<file path="config.mk">
export PLATFORM = ihp-sg13g2
export DESIGN_NAME = decode_stage_nw
export DESIGN_NICKNAME = d
export VERILOG_FILES = /design/src/rtl/decode_stage_nw_pkg.sv /design/src/rtl/decode_stage_nw_lane.sv /design/src/rtl/decode_stage_nw.sv
export SDC_FILE = /design/constraint.sdc
export NUM_CORES = 1
export LEC_CHECK = 0
export BUFFER_PORTS_ARGS = -buffer_cell sg13g2_buf_2
export CAP_MARGIN = 30
export CORE_MARGIN = 22
export CORE_UTILIZATION = 25
export CTS_CLUSTER_SIZE = 5
export DETAILED_ROUTE_END_ITERATION = 12
export PLACE_DENSITY = 0.55
export SLEW_MARGIN = 20
export SYNTH_ARGS = -nofsm -noshare
export SYNTH_HDL_FRONTEND = slang
export SYNTH_SLANG_ARGS = --single-unit
export TNS_END_PERCENT = 20
</file>
<file path="constraint.sdc">
create_clock -name clk -period 1.33 [get_ports clk]
set_input_delay 0.1995 -clock clk [delete_from_list [all_inputs] [get_ports clk]]
set_output_delay 0.1995 -clock clk [all_outputs]
set_load 0.02 [all_outputs]
</file>
<file path="src/rtl/decode_stage_nw_pkg.sv">
// Shared encodings for the decode stage: ALU ops, operand-mux selects, dispatch classes,
// control-bit bundles and RV32 opcode/funct7 constants.
package decode_stage_nw_pkg;

  localparam logic [4:0] AOP_ADD    = 5'b00000;
  localparam logic [4:0] AOP_SUB    = 5'b00001;
  localparam logic [4:0] AOP_SLL    = 5'b00010;
  localparam logic [4:0] AOP_XOR    = 5'b00011;
  localparam logic [4:0] AOP_SRA    = 5'b00100;
  localparam logic [4:0] AOP_SRL    = 5'b00101;
  localparam logic [4:0] AOP_OR     = 5'b00110;
  localparam logic [4:0] AOP_AND    = 5'b00111;
  localparam logic [4:0] AOP_SLT    = 5'b01000;
  localparam logic [4:0] AOP_SLTU   = 5'b01001;
  localparam logic [4:0] AOP_MUL    = 5'b10110;
  localparam logic [4:0] AOP_MULH   = 5'b10010;
  localparam logic [4:0] AOP_MULHSU = 5'b10001;
  localparam logic [4:0] AOP_MULHU  = 5'b10000;
  localparam logic [4:0] AOP_DIV    = 5'b11000;
  localparam logic [4:0] AOP_DIVU   = 5'b11010;
  localparam logic [4:0] AOP_REM    = 5'b11100;
  localparam logic [4:0] AOP_REMU   = 5'b11110;

  localparam logic [1:0] IN1_RS1   = 2'b00;
  localparam logic [1:0] IN1_PC    = 2'b01;
  localparam logic [1:0] IN1_ZERO  = 2'b10;
  localparam logic [1:0] IN2_RS2   = 2'b00;
  localparam logic [1:0] IN2_SHAMT = 2'b01;
  localparam logic [1:0] IN2_IMM12 = 2'b10;
  localparam logic [1:0] IN2_IMM20 = 2'b11;

  localparam logic [1:0] DISP_NONE    = 2'b00;
  localparam logic [1:0] DISP_COMPLEX = 2'b01;
  localparam logic [1:0] DISP_FP      = 2'b10;
  localparam logic [1:0] DISP_ANY     = 2'b11;

  // {map_en, memwrite, memread, memtoreg, branch, regwrite}
  localparam logic [5:0] CTL_ALU    = 6'b100001;
  localparam logic [5:0] CTL_LOAD   = 6'b101101;
  localparam logic [5:0] CTL_STORE  = 6'b010000;
  localparam logic [5:0] CTL_BRANCH = 6'b000010;

  localparam logic [6:0] OPC_OP     = 7'b0110011;
  localparam logic [6:0] OPC_OPIMM  = 7'b0010011;
  localparam logic [6:0] OPC_LUI    = 7'b0110111;
  localparam logic [6:0] OPC_AUIPC  = 7'b0010111;
  localparam logic [6:0] OPC_LOAD   = 7'b0000011;
  localparam logic [6:0] OPC_STORE  = 7'b0100011;
  localparam logic [6:0] OPC_BRANCH = 7'b1100011;

  localparam logic [6:0] F7_BASE = 7'b0000000;
  localparam logic [6:0] F7_ALT  = 7'b0100000;
  localparam logic [6:0] F7_MD   = 7'b0000001;

  typedef struct packed {
    logic [4:0] aluop;
    logic [1:0] in1;
    logic [1:0] in2;
    logic [1:0] disp;
    logic [5:0] ctl;
    logic       illegal;
  } lane_dec_t;

  // funct3 -> base integer op; alt selects sra for the 101 shift slot.
  function automatic logic [4:0] base_aluop(input logic [2:0] f3, input logic alt);
    logic [4:0] op;
    case (f3)
      3'b000:  op = AOP_ADD;
      3'b001:  op = AOP_SLL;
      3'b010:  op = AOP_SLT;
      3'b011:  op = AOP_SLTU;
      3'b100:  op = AOP_XOR;
      3'b101:  op = alt ? AOP_SRA : AOP_SRL;
      3'b110:  op = AOP_OR;
      default: op = AOP_AND;
    endcase
    return op;
  endfunction

endpackage

</file>
<file path="src/rtl/decode_stage_nw_lane.sv">
// Combinational decode of one RV32I/M instruction into ALU/mux/dispatch controls.
// Illegal encodings produce all-zero controls with the illegal flag set.
module decode_stage_nw_lane
  import decode_stage_nw_pkg::*;
#(
  parameter int MD_EN = 1
)(
  input  logic [31:0] i_instr,
  output lane_dec_t   o_dec
);

  logic [6:0] w_opc;
  logic [6:0] w_f7;
  logic [2:0] w_f3;
  logic       w_ok;
  logic       w_unused_bits;
  lane_dec_t  w_dec;

  assign w_opc = i_instr[6:0];
  assign w_f3  = i_instr[14:12];
  assign w_f7  = i_instr[31:25];
  assign w_unused_bits = ^{i_instr[24:15], i_instr[11:7]};

  always_comb begin
    w_dec = '0;
    w_ok  = 1'b0;
    case (w_opc)
      OPC_OP: begin
        w_dec.in1  = IN1_RS1;
        w_dec.in2  = IN2_RS2;
        w_dec.disp = DISP_ANY;
        w_dec.ctl  = CTL_ALU;
        if (w_f7 == F7_BASE) begin
          w_ok = 1'b1;
          w_dec.aluop = base_aluop(w_f3, 1'b0);
        end else if (w_f7 == F7_ALT && w_f3 == 3'b000) begin
          w_ok = 1'b1;
          w_dec.aluop = AOP_SUB;
        end else if (w_f7 == F7_ALT && w_f3 == 3'b101) begin
          w_ok = 1'b1;
          w_dec.aluop = AOP_SRA;
        end else if (w_f7 == F7_MD && MD_EN != 0) begin
          w_ok = 1'b1;
          w_dec.disp = DISP_COMPLEX;
          case (w_f3)
            3'b000:  w_dec.aluop = AOP_MUL;
            3'b001:  w_dec.aluop = AOP_MULH;
            3'b010:  w_dec.aluop = AOP_MULHSU;
            3'b011:  w_dec.aluop = AOP_MULHU;
            3'b100:  w_dec.aluop = AOP_DIV;
            3'b101:  w_dec.aluop = AOP_DIVU;
            3'b110:  w_dec.aluop = AOP_REM;
            default: w_dec.aluop = AOP_REMU;
          endcase
        end
      end
      OPC_OPIMM: begin
        w_dec.in1   = IN1_RS1;
        w_dec.disp  = DISP_ANY;
        w_dec.ctl   = CTL_ALU;
        w_dec.aluop = base_aluop(w_f3, w_f7 == F7_ALT);
        // Shift-immediates reuse funct7 as an encoding field, so only two values are legal.
        if (w_f3 == 3'b001) begin
          w_dec.in2 = IN2_SHAMT;
          w_ok = (w_f7 == F7_BASE);
        end else if (w_f3 == 3'b101) begin
          w_dec.in2 = IN2_SHAMT;
          w_ok = (w_f7 == F7_BASE) || (w_f7 == F7_ALT);
        end else begin
          w_dec.in2 = IN2_IMM12;
          w_ok = 1'b1;
        end
      end
      OPC_LUI, OPC_AUIPC: begin
        w_ok = 1'b1;
        w_dec.aluop = AOP_ADD;
        w_dec.in1   = (w_opc == OPC_LUI) ? IN1_ZERO : IN1_PC;
        w_dec.in2   = IN2_IMM20;
        w_dec.disp  = DISP_ANY;
        w_dec.ctl   = CTL_ALU;
      end
      OPC_LOAD, OPC_STORE: begin
        w_ok = 1'b1;
        w_dec.aluop = AOP_ADD;
        w_dec.in1   = IN1_RS1;
        w_dec.in2   = IN2_IMM12;
        w_dec.disp  = DISP_COMPLEX;
        w_dec.ctl   = (w_opc == OPC_LOAD) ? CTL_LOAD : CTL_STORE;
      end
      OPC_BRANCH: begin
        w_ok = 1'b1;
        w_dec.aluop = AOP_SUB;
        w_dec.in1   = IN1_RS1;
        w_dec.in2   = IN2_RS2;
        w_dec.disp  = DISP_ANY;
        w_dec.ctl   = CTL_BRANCH;
      end
      default: w_ok = 1'b0;
    endcase
    if (!w_ok) w_dec = '0;
    w_dec.illegal = !w_ok;
  end

  assign o_dec = w_dec;

endmodule

</file>
<file path="src/rtl/decode_stage_nw.sv">
// N-lane registered decode stage: per-lane decoders feed one output register with
// valid/ready handshake, flush squash and a saturating illegal-lane counter.
module decode_stage_nw
  import decode_stage_nw_pkg::*;
#(
  parameter int WIDTH = 2,
  parameter int AOP_W = 5,
  parameter int MD_EN = 1,
  parameter int CNT_W = 16
)(
  input  logic                   clk,
  input  logic                   rst,
  input  logic                   flush,
  input  logic [WIDTH-1:0]       in_valid,
  input  logic [32*WIDTH-1:0]    in_instr,
  output logic                   in_ready,
  output logic [WIDTH-1:0]       out_valid,
  input  logic                   out_ready,
  output logic [AOP_W*WIDTH-1:0] out_aluop,
  output logic [2*WIDTH-1:0]     out_aluin1_mux,
  output logic [2*WIDTH-1:0]     out_aluin2_mux,
  output logic [2*WIDTH-1:0]     out_dispatch,
  output logic [6*WIDTH-1:0]     out_ctl,
  output logic [WIDTH-1:0]       out_illegal,
  output logic [CNT_W-1:0]       illegal_cnt
);

  lane_dec_t              w_dec [WIDTH];
  logic [AOP_W*WIDTH-1:0] w_aluop;
  logic [2*WIDTH-1:0]     w_in1, w_in2, w_disp;
  logic [6*WIDTH-1:0]     w_ctl;
  logic [WIDTH-1:0]       w_ill;
  logic                   w_take;
  logic [2:0]             w_pop;
  logic [CNT_W+2:0]       w_sum;
  logic [CNT_W-1:0]       w_cnt_nxt;

  logic [WIDTH-1:0]       r_valid, r_ill;
  logic [AOP_W*WIDTH-1:0] r_aluop;
  logic [2*WIDTH-1:0]     r_in1, r_in2, r_disp;
  logic [6*WIDTH-1:0]     r_ctl;
  logic [CNT_W-1:0]       r_cnt;

  for (genvar gi = 0; gi < WIDTH; gi++) begin : g_lane
    decode_stage_nw_lane #(.MD_EN(MD_EN)) u_lane (
      .i_instr (in_instr[32*gi +: 32]),
      .o_dec   (w_dec[gi])
    );
    // Invalid lanes register as all-zero so a partially filled bundle never carries stale controls.
    assign w_aluop[AOP_W*gi +: AOP_W] = in_valid[gi] ? AOP_W'(w_dec[gi].aluop) : {AOP_W{1'b0}};
    assign w_in1[2*gi +: 2]  = in_valid[gi] ? w_dec[gi].in1  : 2'b00;
    assign w_in2[2*gi +: 2]  = in_valid[gi] ? w_dec[gi].in2  : 2'b00;
    assign w_disp[2*gi +: 2] = in_valid[gi] ? w_dec[gi].disp : 2'b00;
    assign w_ctl[6*gi +: 6]  = in_valid[gi] ? w_dec[gi].ctl  : 6'b000000;
    assign w_ill[gi]         = in_valid[gi] & w_dec[gi].illegal;
  end

  assign in_ready = !(|r_valid) || out_ready;
  assign w_take   = (|in_valid) && in_ready;

  always_comb begin
    w_pop = 3'd0;
    for (int i = 0; i < WIDTH; i++) w_pop = w_pop + {2'b00, w_ill[i]};
  end

  assign w_sum     = {3'b000, r_cnt} + {{CNT_W{1'b0}}, w_pop};
  assign w_cnt_nxt = (w_sum[CNT_W+2:CNT_W] != 3'b000) ? {CNT_W{1'b1}} : w_sum[CNT_W-1:0];

  always_ff @(posedge clk or posedge rst) begin
    if (rst) begin
      r_valid <= '0;
      r_ill   <= '0;
      r_aluop <= '0;
      r_in1   <= '0;
      r_in2   <= '0;
      r_disp  <= '0;
      r_ctl   <= '0;
    end else if (flush || (!w_take && out_ready)) begin
      r_valid <= '0;
      r_ill   <= '0;
      r_aluop <= '0;
      r_in1   <= '0;
      r_in2   <= '0;
      r_disp  <= '0;
      r_ctl   <= '0;
    end else if (w_take) begin
      r_valid <= in_valid;
      r_ill   <= w_ill;
      r_aluop <= w_aluop;
      r_in1   <= w_in1;
      r_in2   <= w_in2;
      r_disp  <= w_disp;
      r_ctl   <= w_ctl;
    end
  end

  always_ff @(posedge clk or posedge rst) begin
    if (rst)                   r_cnt <= '0;
    else if (w_take && !flush) r_cnt <= w_cnt_nxt;
  end

  assign out_valid      = r_valid;
  assign out_illegal    = r_ill;
  assign out_aluop      = r_aluop;
  assign out_aluin1_mux = r_in1;
  assign out_aluin2_mux = r_in2;
  assign out_dispatch   = r_disp;
  assign out_ctl        = r_ctl;
  assign illegal_cnt    = r_cnt;

endmodule

</file>
==> impl_metrics.py, run 1 <==
metrics = {
    "status": {
        "outcome": "finished, violations left",
        "violations": "setup timing",
    },
    "grt": {
        "antenna_found_initial": 0,
        "grt_use_metal2_pct": 12.96,
        "top_usage_layer": "Metal2",
        "use_metal4_pct": 0,
        "first_global_vias": 3890,
        "grt_use_metal3_pct": 8.539,
        "track_usage_pct": 5.254,
        "grt_pass1_wl_um": 25260,
        "grt_max_degree": 9,
        "gr-total-overflow": 0,
    },
    "setup_path": {
        "end_kind": "flop",
        "critical_path_buf_inv_count": 3,
        "crit_fanout": 6,
        "crit_required_ps": 1380,
        "critPathMaxStageDelay_ps": 240,
        "cp_cell_sequence": "buf_8, or4_1, nor4_2, a221oi_1, buf_1, and3_2, o21ai_1, buf_1, nand2_2, o21ai_1",
        "path_class": "primary input to flop",
        "worstPathArrival_ps": 1480,
        "cp_slowest_cell": "or4_1",
        "cp_top_family": "simple AND/OR/NAND/NOR gates",
        "start_kind": "primary input",
    },
    "clocking": {
        "root_buffer": "buf_8",
        "ctsHtreeMaxLevel": 3,
        "tritoncts": "built",
        "cts_sinks": 50,
        "cts_buffers": 9,
        "clk_latency_ps": 180,
        "cts_hold_buf": 0,
        "clk_pin_slew_ps": 30,
        "cts_buffer_depth": 2,
    },
    "power": {
        "ir_drop_uv": 6906,
        "powerDensity_mw_per_mm2": 465.5,
        "power.total_w": 0.003918,
        "power.leakage_nw": 1082,
    },
    "route": {
        "drc": 0,
        "dr_total_vias": 3708,
        "wire_per_inst_um": 23.95,
        "finalWirelength_um": 16100,
        "drt_iter0_markers": 208,
        "routed_via_density": 5.518,
        "ant_nets": 0,
        "dr.pass1.iters": 4,
    },
    "synthesis": {
        "syn_inst": 443,
        "yosysTopAreaCell": "dfrbpq_1",
        "syn-cell-area_sq_mm": 0.006369,
        "syn_nets": 513,
        "syn_area_per_cell_sq_um": 14.38,
        "synth_cell_types": 40,
        "yosysSeqAreaShare_pct": 38.46,
        "synth.area.top_cells": "dfrbpq_1 38%, o21ai_1 7.6%, nand2_1 7.2%",
        "yosysWarnings": 1,
        "synth_top_area_share_pct": 38.46,
        "ys_ff_latch": 50,
    },
    "placement": {
        "dp_hpwl_um": 13500,
        "numPlacedInstances": 648,
        "gp_congestion": 0.5315,
        "io_buffers": 94,
    },
    "timing": {
        "setup_ws_ps": -100.2,
        "drv_fanout": 0,
        "max-slew-margin-rel_pct": 88.35,
        "tightest_slew_ps": 292.2,
        "whs_ps": 176.2,
        "setup-violations-final": 15,
        "period_needed_ps": 1430,
        "fin_crit_sh_pct": 107.5,
        "maxSlewViolCount": 0,
        "rsz0062_at_grt": "true",
        "skew_ps": 1.427,
        "final-hold-violation-count": 0,
        "finalSetupTns_ps": -1079,
        "fmax_mhz": 699.2,
    },
    "floorplanning": {
        "dieArea_sq_mm": 0.04146,
        "initial_utilization_pct": 25.17,
        "num_io_pins": 125,
        "rows": 42,
        "core_sq_mm": 0.02530,
        "n_tap_cell": 0,
        "die-height_um": 203.6,
        "fp.dieW_um": 203.6,
    },
    "layout": {
        "finalNonFillerCells": 672,
        "num_antenna_cells": 0,
        "fin_util_pct": 33.26,
        "syn2layout_area_growth_pct": 32.14,
        "drive_gt1_share_pct": 23.96,
        "nets": 738,
    },
    "worst_hold_path": {
        "worst_hold_path_type": "primary input to flop",
    },
    "job": {
        "maxCapViolations": 0,
    },
}
power breakdown:
part	internal, W	switching, W	total [W]
sequential	0.00219	0.0000539	0.00224
clock	0.000512	0.000399	0.000911
combinational	0.000330	0.000432	0.000762
flip-flops by register name, indices dropped and copies added, names as in the netlist:
signal / count
out_illegal: 2
out_aluin2_mux: 4
out_aluop: 10
out_dispatch: 4
out_valid: 2
out_ctl: 8
illegal_cnt: 16
out_aluin1_mux: 4
final cells by class:
| cell class | count | area (sq um) |
|---|---|---|
| Multi-Input combinational cell | 325 | 3304 |
| Fill cell | 1757 | 16880 |
| Sequential cell | 50 | 2455 |
| Inverter | 29 | 159.7 |
| Timing Repair Buffer | 253 | 2252 |
| Clock buffer | 9 | 212.3 |
| Clock inverter | 6 | 32.66 |
worst reg2reg max path, delay by kind of cell (launching register included):
family | cells | stage delay (ps)
flip-flops | 1 | 180
buffers and inverters | 1 | 100
AND/OR/NAND/NOR | 5 | 690
multiplexers | 1 | 150
AO/OA/AOI/OAI | 1 | 110
Yosys cell counts:
cell type	n
a21o_1	7
a21oi_1	18
a21oi_2	2
a221oi_1	5
a22oi_1	13
and2_1	10
and3_1	10
and4_1	5
buf_1	17
buf_16	1
buf_2	5
buf_4	7
buf_8	9
dfrbpq_1	50
inv_1	28
inv_2	1
mux2_1	10
mux2_2	1
nand2_1	63
nand2_2	2
nand2b_1	9
nand2b_2	1
nand3_1	20
nand3b_1	6
nand4_1	4
nor2_1	24
nor2_2	3
nor2b_1	5
nor2b_2	1
nor3_1	11
nor3_2	3
nor4_1	14
nor4_2	3
o21ai_1	53
or2_1	11
or3_1	2
or3_2	1
or4_1	6
xnor2_1	1
xor2_1	1
kinds of logic (layout without fill, tap and decap cells):
group | count (synthesis) | count (layout) | synth area share [%]
mux | 11 | 11 | 3.163
compound gates | 98 | 98 | 15.32
flops | 50 | 50 | 38.46
simple gates | 214 | 214 | 31.80
xor+xnor | 2 | 2 | 0.4559
buf+inv | 68 | 297 | 10.80
final timing paths:
path | slack (ps) | to | start | cells past startpoint
setup reg to reg | -30 | illegal_cnt[10]$_DFFE_PP0P_ | illegal_cnt[2]$_DFFE_PP0P_ | 8
max in group asynchronous | 580 | out_ctl[1]$_DFFE_PP0P_ | rst | 4
hold reg to reg | 290 | out_dispatch[0]$_DFFE_PP0P_ | out_dispatch[0]$_DFFE_PP0P_ | 2
setup / recovery | -100 | illegal_cnt[7]$_DFFE_PP0P_ | in_instr[31] | 10
hold / removal | 180 | out_valid[1]$_DFFE_PP0P_ | flush | 2
min in group asynchronous | 400 | out_aluop[9]$_DFFE_PP0P_ | rst | 2
what timing repair did:
| item | 4_1_cts | 5_1_grt |
|---|---|---|
| pin swaps | 7 | 20 |
| resized for setup | 6 | 20 |
| setup buffers | 2 | 7 |
| endpoints found under the hold margin | 0 | 0 |
| endpoints found under the setup margin | 17 | 35 |
metal layers:
metal	part of all wire (%)	routed length, um
Metal4	0.86	139
Metal5	0	0
Metal3	44	7014
Metal2	56	8943
cell usage in the layout, fill, tap and decap left out, types with 3 or more instances in the layout:
cell type  instances
a21o_1             7
a21oi_1           17
a21oi_2            3
a221oi_1           5
a22oi_1           13
and2_1            10
and3_1             9
and4_1             4
buf_1            135
buf_2            104
buf_4              5
buf_8             16
dfrbpq_1          47
dfrbpq_2           3
inv_1             34
mux2_1            10
nand2_1           59
nand2_2            6
nand2b_1           9
nand3_1           20
nand3b_1           6
nand4_1            4
nor2_1            24
nor2_2             3
nor2b_1            5
nor3_1             7
nor3_2             7
nor4_1            12
nor4_2             5
o21ai_1           53
or2_1             11
or4_1              6
through the flow:
| stage | setup slack (ps) | area (sq um) |
|---|---|---|
| finish | -100.2 | 8415 |
| global route | -209.7 | 8415 |
| CTS | -71.90 | 8205 |
| detailed placement | -322.0 | 7898 |
| global placement | -282.6 | 7898 |
| floorplan | -122.2 | 6374 |
No activity file was read; power rests on OpenSTA's default activity.
==> inputs of run 2 (changes only) <==
--- a/config.mk
+++ b/config.mk
@@ -15,5 +15,6 @@
 export SLEW_MARGIN = 20
 export SYNTH_ARGS = -nofsm -noshare
 export SYNTH_HDL_FRONTEND = slang
+export SYNTH_HIERARCHICAL = 1
 export SYNTH_SLANG_ARGS = --single-unit
 export TNS_END_PERCENT = 20
==> impl_metrics.py, run 2 <==
metrics = {
    "status": {
        "outcome": "finished, violations left",
        "violations": "setup timing",
    },
    "synthesis": {
        "yosysTopAreaCell": "dfrbpq_1",
        "syn_inst": 417,
        "ys_ff_latch": 54,
        "syn_nets": 487,
        "synth_most_common_cell": "nand2_1",
        "synth.area.top_cells": "dfrbpq_1 45%, nand2_1 8.0%, o21ai_1 7.4%",
        "synth_common_cells": "65 x nand2_1, 61 x inv_1, 54 x dfrbpq_1",
        "synth_cell_types": 36,
        "syn_area_per_cell_sq_um": 14.15,
        "synth_top_area_share_pct": 44.84,
        "yosysWarnings": 5,
        "synth_ff_type": "dfrbpq_1",
        "syn-cell-area_sq_mm": 0.005900,
        "yosysSeqAreaShare_pct": 44.84,
    },
    "setup_path": {
        "crit_fanout": 6,
        "crit_required_ps": 1390,
        "worstPathArrival_ps": 1440,
        "end_kind": "flop",
        "start_kind": "primary input",
        "path_class": "primary input to flop",
    },
    "clocking": {
        "ctsHtreeMaxLevel": 3,
        "clk_latency_ps": 180,
        "cts_buffers": 9,
        "cts_buffer_depth": 2,
        "clk_pin_slew_ps": 30,
        "cts_sinks": 54,
        "root_buffer": "buf_8",
        "tritoncts": "built",
    },
    "placement": {
        "dp_hpwl_um": 12090,
        "post_dp_cell_area_sq_mm": 0.007368,
        "io_buffers": 94,
        "gp_congestion": 0.5455,
    },
    "power": {
        "power.internal_w": 0.003078,
        "powerDensity_mw_per_mm2": 495.2,
        "p_comb_share_pct": 14.3,
        "power.total_w": 0.003833,
        "clkPwrFrac_pct": 23.3,
        "ir_drop_uv": 3231,
        "seq_power_share_pct": 62.4,
        "p_sw_w": 0.0007538,
        "power.leakage_nw": 989.1,
        "p_sw_share_pct": 19.67,
    },
    "grt": {
        "first_global_vias": 3504,
        "track_usage_pct": 5.103,
        "antenna_found_initial": 0,
        "gr-total-overflow": 0,
        "grt_pass1_wl_um": 22950,
        "grt_max_degree": 9,
    },
    "route": {
        "dr.pass1.iters": 4,
        "dr_total_vias": 3284,
        "finalWirelength_um": 14370,
        "drc": 0,
        "drt_iter0_markers": 80,
        "wire_per_inst_um": 23.88,
        "ant_nets": 0,
        "routed_via_density": 5.455,
    },
    "timing": {
        "setup-violations-final": 16,
        "setup_ws_ps": -55.52,
        "period_needed_ps": 1386,
        "tightest_slew_ps": 242.6,
        "max-slew-margin-rel_pct": 90.32,
        "drv_fanout": 0,
        "skew_ps": 3.576,
        "final-hold-violation-count": 0,
        "rsz0062_at_grt": "true",
        "fin_crit_sh_pct": 104.2,
        "maxSlewViolCount": 0,
        "fmax_mhz": 721.8,
    },
    "layout": {
        "final_cell_mix": "106 x buf_2, 80 x buf_1, 63 x inv_1",
        "fill_cells": 1584,
        "nets": 672,
        "final-seq-area_sq_mm": 0.002645,
        "largest_register_ffs": 16,
        "num_antenna_cells": 0,
        "syn2layout_area_growth_pct": 31.18,
        "final_common_cell": "buf_2",
        "drive_gt1_share_pct": 24.92,
        "final_area_sq_mm": 0.007740,
        "multi_input_area_sq_mm": 0.002783,
    },
    "floorplanning": {
        "num_io_pins": 125,
        "dieArea_sq_mm": 0.03906,
        "rows": 40,
        "initial_utilization_pct": 25.49,
        "n_tap_cell": 0,
        "fp.dieW_um": 197.6,
        "die-height_um": 197.6,
        "core_sq_mm": 0.02315,
    },
    "worst_hold_path": {
        "worst_hold_path_type": "primary input to flop",
    },
    "job": {
        "maxCapViolations": 0,
    },
}
-- run 2: cell types whose count changed after synthesis, sizes merged, moves of 5 or more --
| cell | change |
|---|---|
| a21o | -6 |
| a22oi | -9 |
| buf | -19 |
| inv | +32 |
| mux2 | -7 |
| nand3 | -7 |
| nand4 | +8 |
| nor3 | -9 |
| nor4 | -9 |
| o21ai | -5 |
| or2 | -6 |
| xor2 | +9 |
-- run 2: cell type report --
class | instances | area share, %
multi-input cells | 282 | 35.96
flip-flops and latches | 54 | 34.18
clock buffers | 9 | 2.743
clock inverters | 2 | 0.1406
repair buffers | 194 | 22.69
inverters | 61 | 4.290
-- run 2: cells by family (layout without fill, tap and decap cells) --
| logic type | after synthesis | after routing | share of synthesized area, % |
|---|---|---|---|
| DFF | 54 | 54 | 44.84 |
| and+or+nand+nor | 188 | 188 | 29.52 |
| buffers and inverters | 81 | 266 | 8.918 |
| muxes | 4 | 4 | 1.230 |
| AOI/OAI and AO/OA | 77 | 77 | 12.30 |
| xor gates and xnor gates | 13 | 13 | 3.198 |
-- run 2: layer usage --
layer | track usage [%] | wire (um) | vias to the layer above
Metal2 | 12.94 | 7938 | 1457
Metal3 | 8.010 | 6266 | 31
Metal1 | - | - | 1796
Metal4 | 0.01146 | 168 | 0
Metal5 | 0 | 0 | -
-- run 2: worst max-delay path, cell delays in order --
cell     delay (ps)
buf_16           60
xnor2_1          90
a21oi_1          90
or4_1           100
and4_2          210
nand3_1         100
a21oi_2         130
buf_2           110
nand3_1         110
nor2_2           70
mux2_1          160
-- run 2: what timing repair did --
action | 4_1_cts | 5_1_grt
cloned | 0 | 0
endpoints found under the setup margin | 14 | 22
setup buffers | 3 | 1
pin swaps | 12 | 5
hold buffers | 0 | 0
gates resized for setup | 9 | 9
-- run 2: final timing paths --
path	startpoint	endpoint	slack, ps	depth (start not counted)
worst min-delay path	flush	out_valid[0]$_DFFE_PP0P_	280	3
worst max register to register	out_valid[0]$_DFFE_PP0P_	illegal_cnt[3]$_DFFE_PP0P_	90	7
worst min register to register	out_ctl[4]$_DFFE_PP0P_	out_ctl[4]$_DFFE_PP0P_	280	2
worst max-delay path	in_instr[12]	illegal_cnt[12]$_DFFE_PP0P_	-60	11
min in group asynchronous	rst	out_ctl[4]$_DFFE_PP0P_	360	2
max in group asynchronous	rst	out_aluin2_mux[2]$_DFFE_PP0P_	560	4
-- run 2: power groups by stage --
stage	Clock, W	Sequential [W]	Combinational, W
floorplan	0	0.00245	0.000250
global placement	0	0.00241	0.000518
detailed placement	0	0.00242	0.000525
CTS	0.000931	0.00240	0.000543
global route	0.000989	0.00240	0.000601
finish	0.000894	0.00239	0.000546
-- run 2: stage by stage --
stage	hold slack (ps)	utilization, %	setup TNS [ps]	worst slack [ps]	std cells
after global placement	274.2	31.83	-4938	-257.2	587
after CTS	266.6	33.28	-144.8	-37.77	601
final	280.8	33.43	-506.5	-55.52	602
after global routing	276.4	33.43	-1963	-159.4	602
after floorplan	322.0	-	-2919	-191.8	417
after detailed placement	275.9	31.83	-5105	-290.9	587
==> inputs of run 3 (changes only) <==
==> constraint.sdc (replaced) <==
create_clock -name clk -period 1.33 [get_ports clk]
set_input_delay 0.0665 -clock clk [delete_from_list [all_inputs] [get_ports clk]]
set_output_delay 0.0665 -clock clk [all_outputs]
set_load 0.02 [all_outputs]
==> impl_metrics.py, run 3 (synthesis results as in run 2) <==
metrics = {
    "timing": {
        "fmax_mhz": 789.8,
        "setup_ws_ps": 63.85,
        "rsz0062_at_grt": "true",
        "max-slew-margin-rel_pct": 86.88,
        "setup-violations-final": 0,
        "maxSlewViolCount": 0,
        "period_needed_ps": 1266,
        "fin_crit_sh_pct": 95.20,
        "drv_fanout": 0,
        "final-hold-violation-count": 0,
        "skew_ps": 3.907,
        "tightest_slew_ps": 328.9,
    },
    "grt": {
        "grt_max_degree": 9,
        "grt_pass1_wl_um": 23240,
        "first_global_vias": 3456,
        "gr-total-overflow": 0,
        "track_usage_pct": 5.194,
        "antenna_found_initial": 0,
    },
    "layout": {
        "final_common_cell": "buf_2",
        "syn2layout_area_growth_pct": 29.58,
        "largest_register_ffs": 16,
        "finalNonFillerCells": 602,
        "nets": 672,
        "num_antenna_cells": 0,
        "final_cell_mix": "106 x buf_2, 84 x buf_1, 64 x nand2_1",
        "drive_gt1_share_pct": 23.59,
    },
    "worst_hold_path": {
        "worst_hold_path_type": "primary input to flop",
    },
    "setup_path": {
        "crit_fanout": 5,
        "start_kind": "primary input",
        "path_class": "primary input to flop",
        "crit_required_ps": 1390,
        "end_kind": "flop",
        "worstPathArrival_ps": 1330,
    },
    "power": {
        "ir_drop_uv": 3048,
        "power.total_w": 0.003842,
        "power.leakage_nw": 993.2,
        "powerDensity_mw_per_mm2": 502.5,
    },
    "floorplanning": {
        "die-height_um": 197.6,
        "n_tap_cell": 0,
        "rows": 40,
        "num_io_pins": 125,
        "dieArea_sq_mm": 0.03906,
        "fp.dieW_um": 197.6,
        "core_sq_mm": 0.02315,
        "initial_utilization_pct": 25.49,
    },
    "placement": {
        "dp_hpwl_um": 12190,
        "io_buffers": 94,
        "dp_slack_ps": -156.5,
        "numPlacedInstances": 584,
        "gp_congestion": 0.5411,
    },
    "route": {
        "drt_iter0_markers": 165,
        "ant_nets": 0,
        "finalWirelength_um": 14700,
        "wire_per_inst_um": 24.43,
        "dr.pass1.iters": 4,
        "dr_total_vias": 3299,
        "drc": 0,
        "routed_via_density": 5.480,
    },
    "clocking": {
        "cts_hold_buf": 0,
        "ctsHtreeMaxLevel": 3,
        "cts_buffer_depth": 2,
        "cts_buffers": 9,
        "clk_latency_ps": 180,
        "clk_pin_slew_ps": 30,
        "tritoncts": "built",
        "root_buffer": "buf_8",
        "cts_sinks": 54,
    },
    "status": {
        "outcome": "finished, final reports clean",
    },
    "job": {
        "maxCapViolations": 0,
    },
}
-- run 3: cell types whose count changed in the layout (fill, tap and decap cells not counted) --
cell / previous run / this run
buf_1: 80 / 84
nand2_1: 60 / 64
nand2_2: 7 / 3
buf_8: 13 / 11
nor2_1: 25 / 27
nor2_2: 4 / 2
buf_16: 2 / 1
buf_4: 2 / 1
inv_1: 63 / 62
inv_2: 0 / 1
nor2b_1: 5 / 4
nor2b_2: 3 / 4
-- run 3: worst paths after layout --
path / startpoint / endpoint / slack [ps] / cells past startpoint
max in group asynchronous: rst / out_ctl[6]$_DFFE_PP0P_ / 640 / 4
setup / recovery: in_instr[12] / illegal_cnt[11]$_DFFE_PP0P_ / 60 / 11
hold reg to reg: out_ctl[0]$_DFFE_PP0P_ / out_ctl[0]$_DFFE_PP0P_ / 280 / 2
setup reg to reg: out_valid[1]$_DFFE_PP0P_ / illegal_cnt[3]$_DFFE_PP0P_ / 110 / 7
hold / removal: in_valid[1] / out_illegal[1]$_DFFE_PP0P_ / 120 / 3
min in group asynchronous: rst / out_ctl[5]$_DFFE_PP0P_ / 250 / 2
-- run 3: area by class of cell --
| cell class | instances | area [sq um] |
|---|---|---|
| fillers | 1592 | 15510 |
| repair buffers | 194 | 1678 |
| clock inverters | 2 | 10.89 |
| multi-input cells | 282 | 2765 |
| clock buffers | 9 | 212.3 |
| inverters | 61 | 333.9 |
| flip-flops and latches | 54 | 2645 |
-- run 3: where the power goes --
group | internal (W) | total (W) | switching, W
clock | 0.000503 | 0.000905 | 0.000401
sequential | 0.00232 | 0.00240 | 0.0000716
combinational | 0.000236 | 0.000541 | 0.000305
-- run 3: metal layers --
layer	routed length [um]	part of all wire, %	global-route usage [%]	up-vias
Metal1	-	-	-	1798
Metal2	8028	55	13.17	1446
Metal3	6440	44	8.160	53
Metal4	217	1.5	0	2
Metal5	18	0.12	0	-
-- run 3: metrics by stage --
stage / instance area [sq um] / TNS [ps] / hold WS (ps) / util [%]
global route: 7646 / -49.76 / 137.3 / 33.03
CTS: 7512 / 0 / 118.9 / 32.45
finish: 7646 / 0 / 124.7 / 33.03
detailed placement: 7288 / -2036 / 275.8 / 31.48
global placement: 7288 / -1629 / 275.0 / 31.48
floorplan: 5977 / -331.7 / 224.3 / -
-- run 3: worst max-delay path, stage by stage --
cell and delay [ps]:
buf_16 60, xnor2_1 90, a21oi_1 90, or4_1 90, and4_2 190, nand3_1 100
a21oi_2 140, buf_2 120, and2_1 100, nand4_1 130, mux2_1 160
-- run 3: what timing repair did --
action / CTS / global route
setup endpoints to repair: 0 / 12
gates resized for setup: 0 / 11
setup buffers: 0 / 7
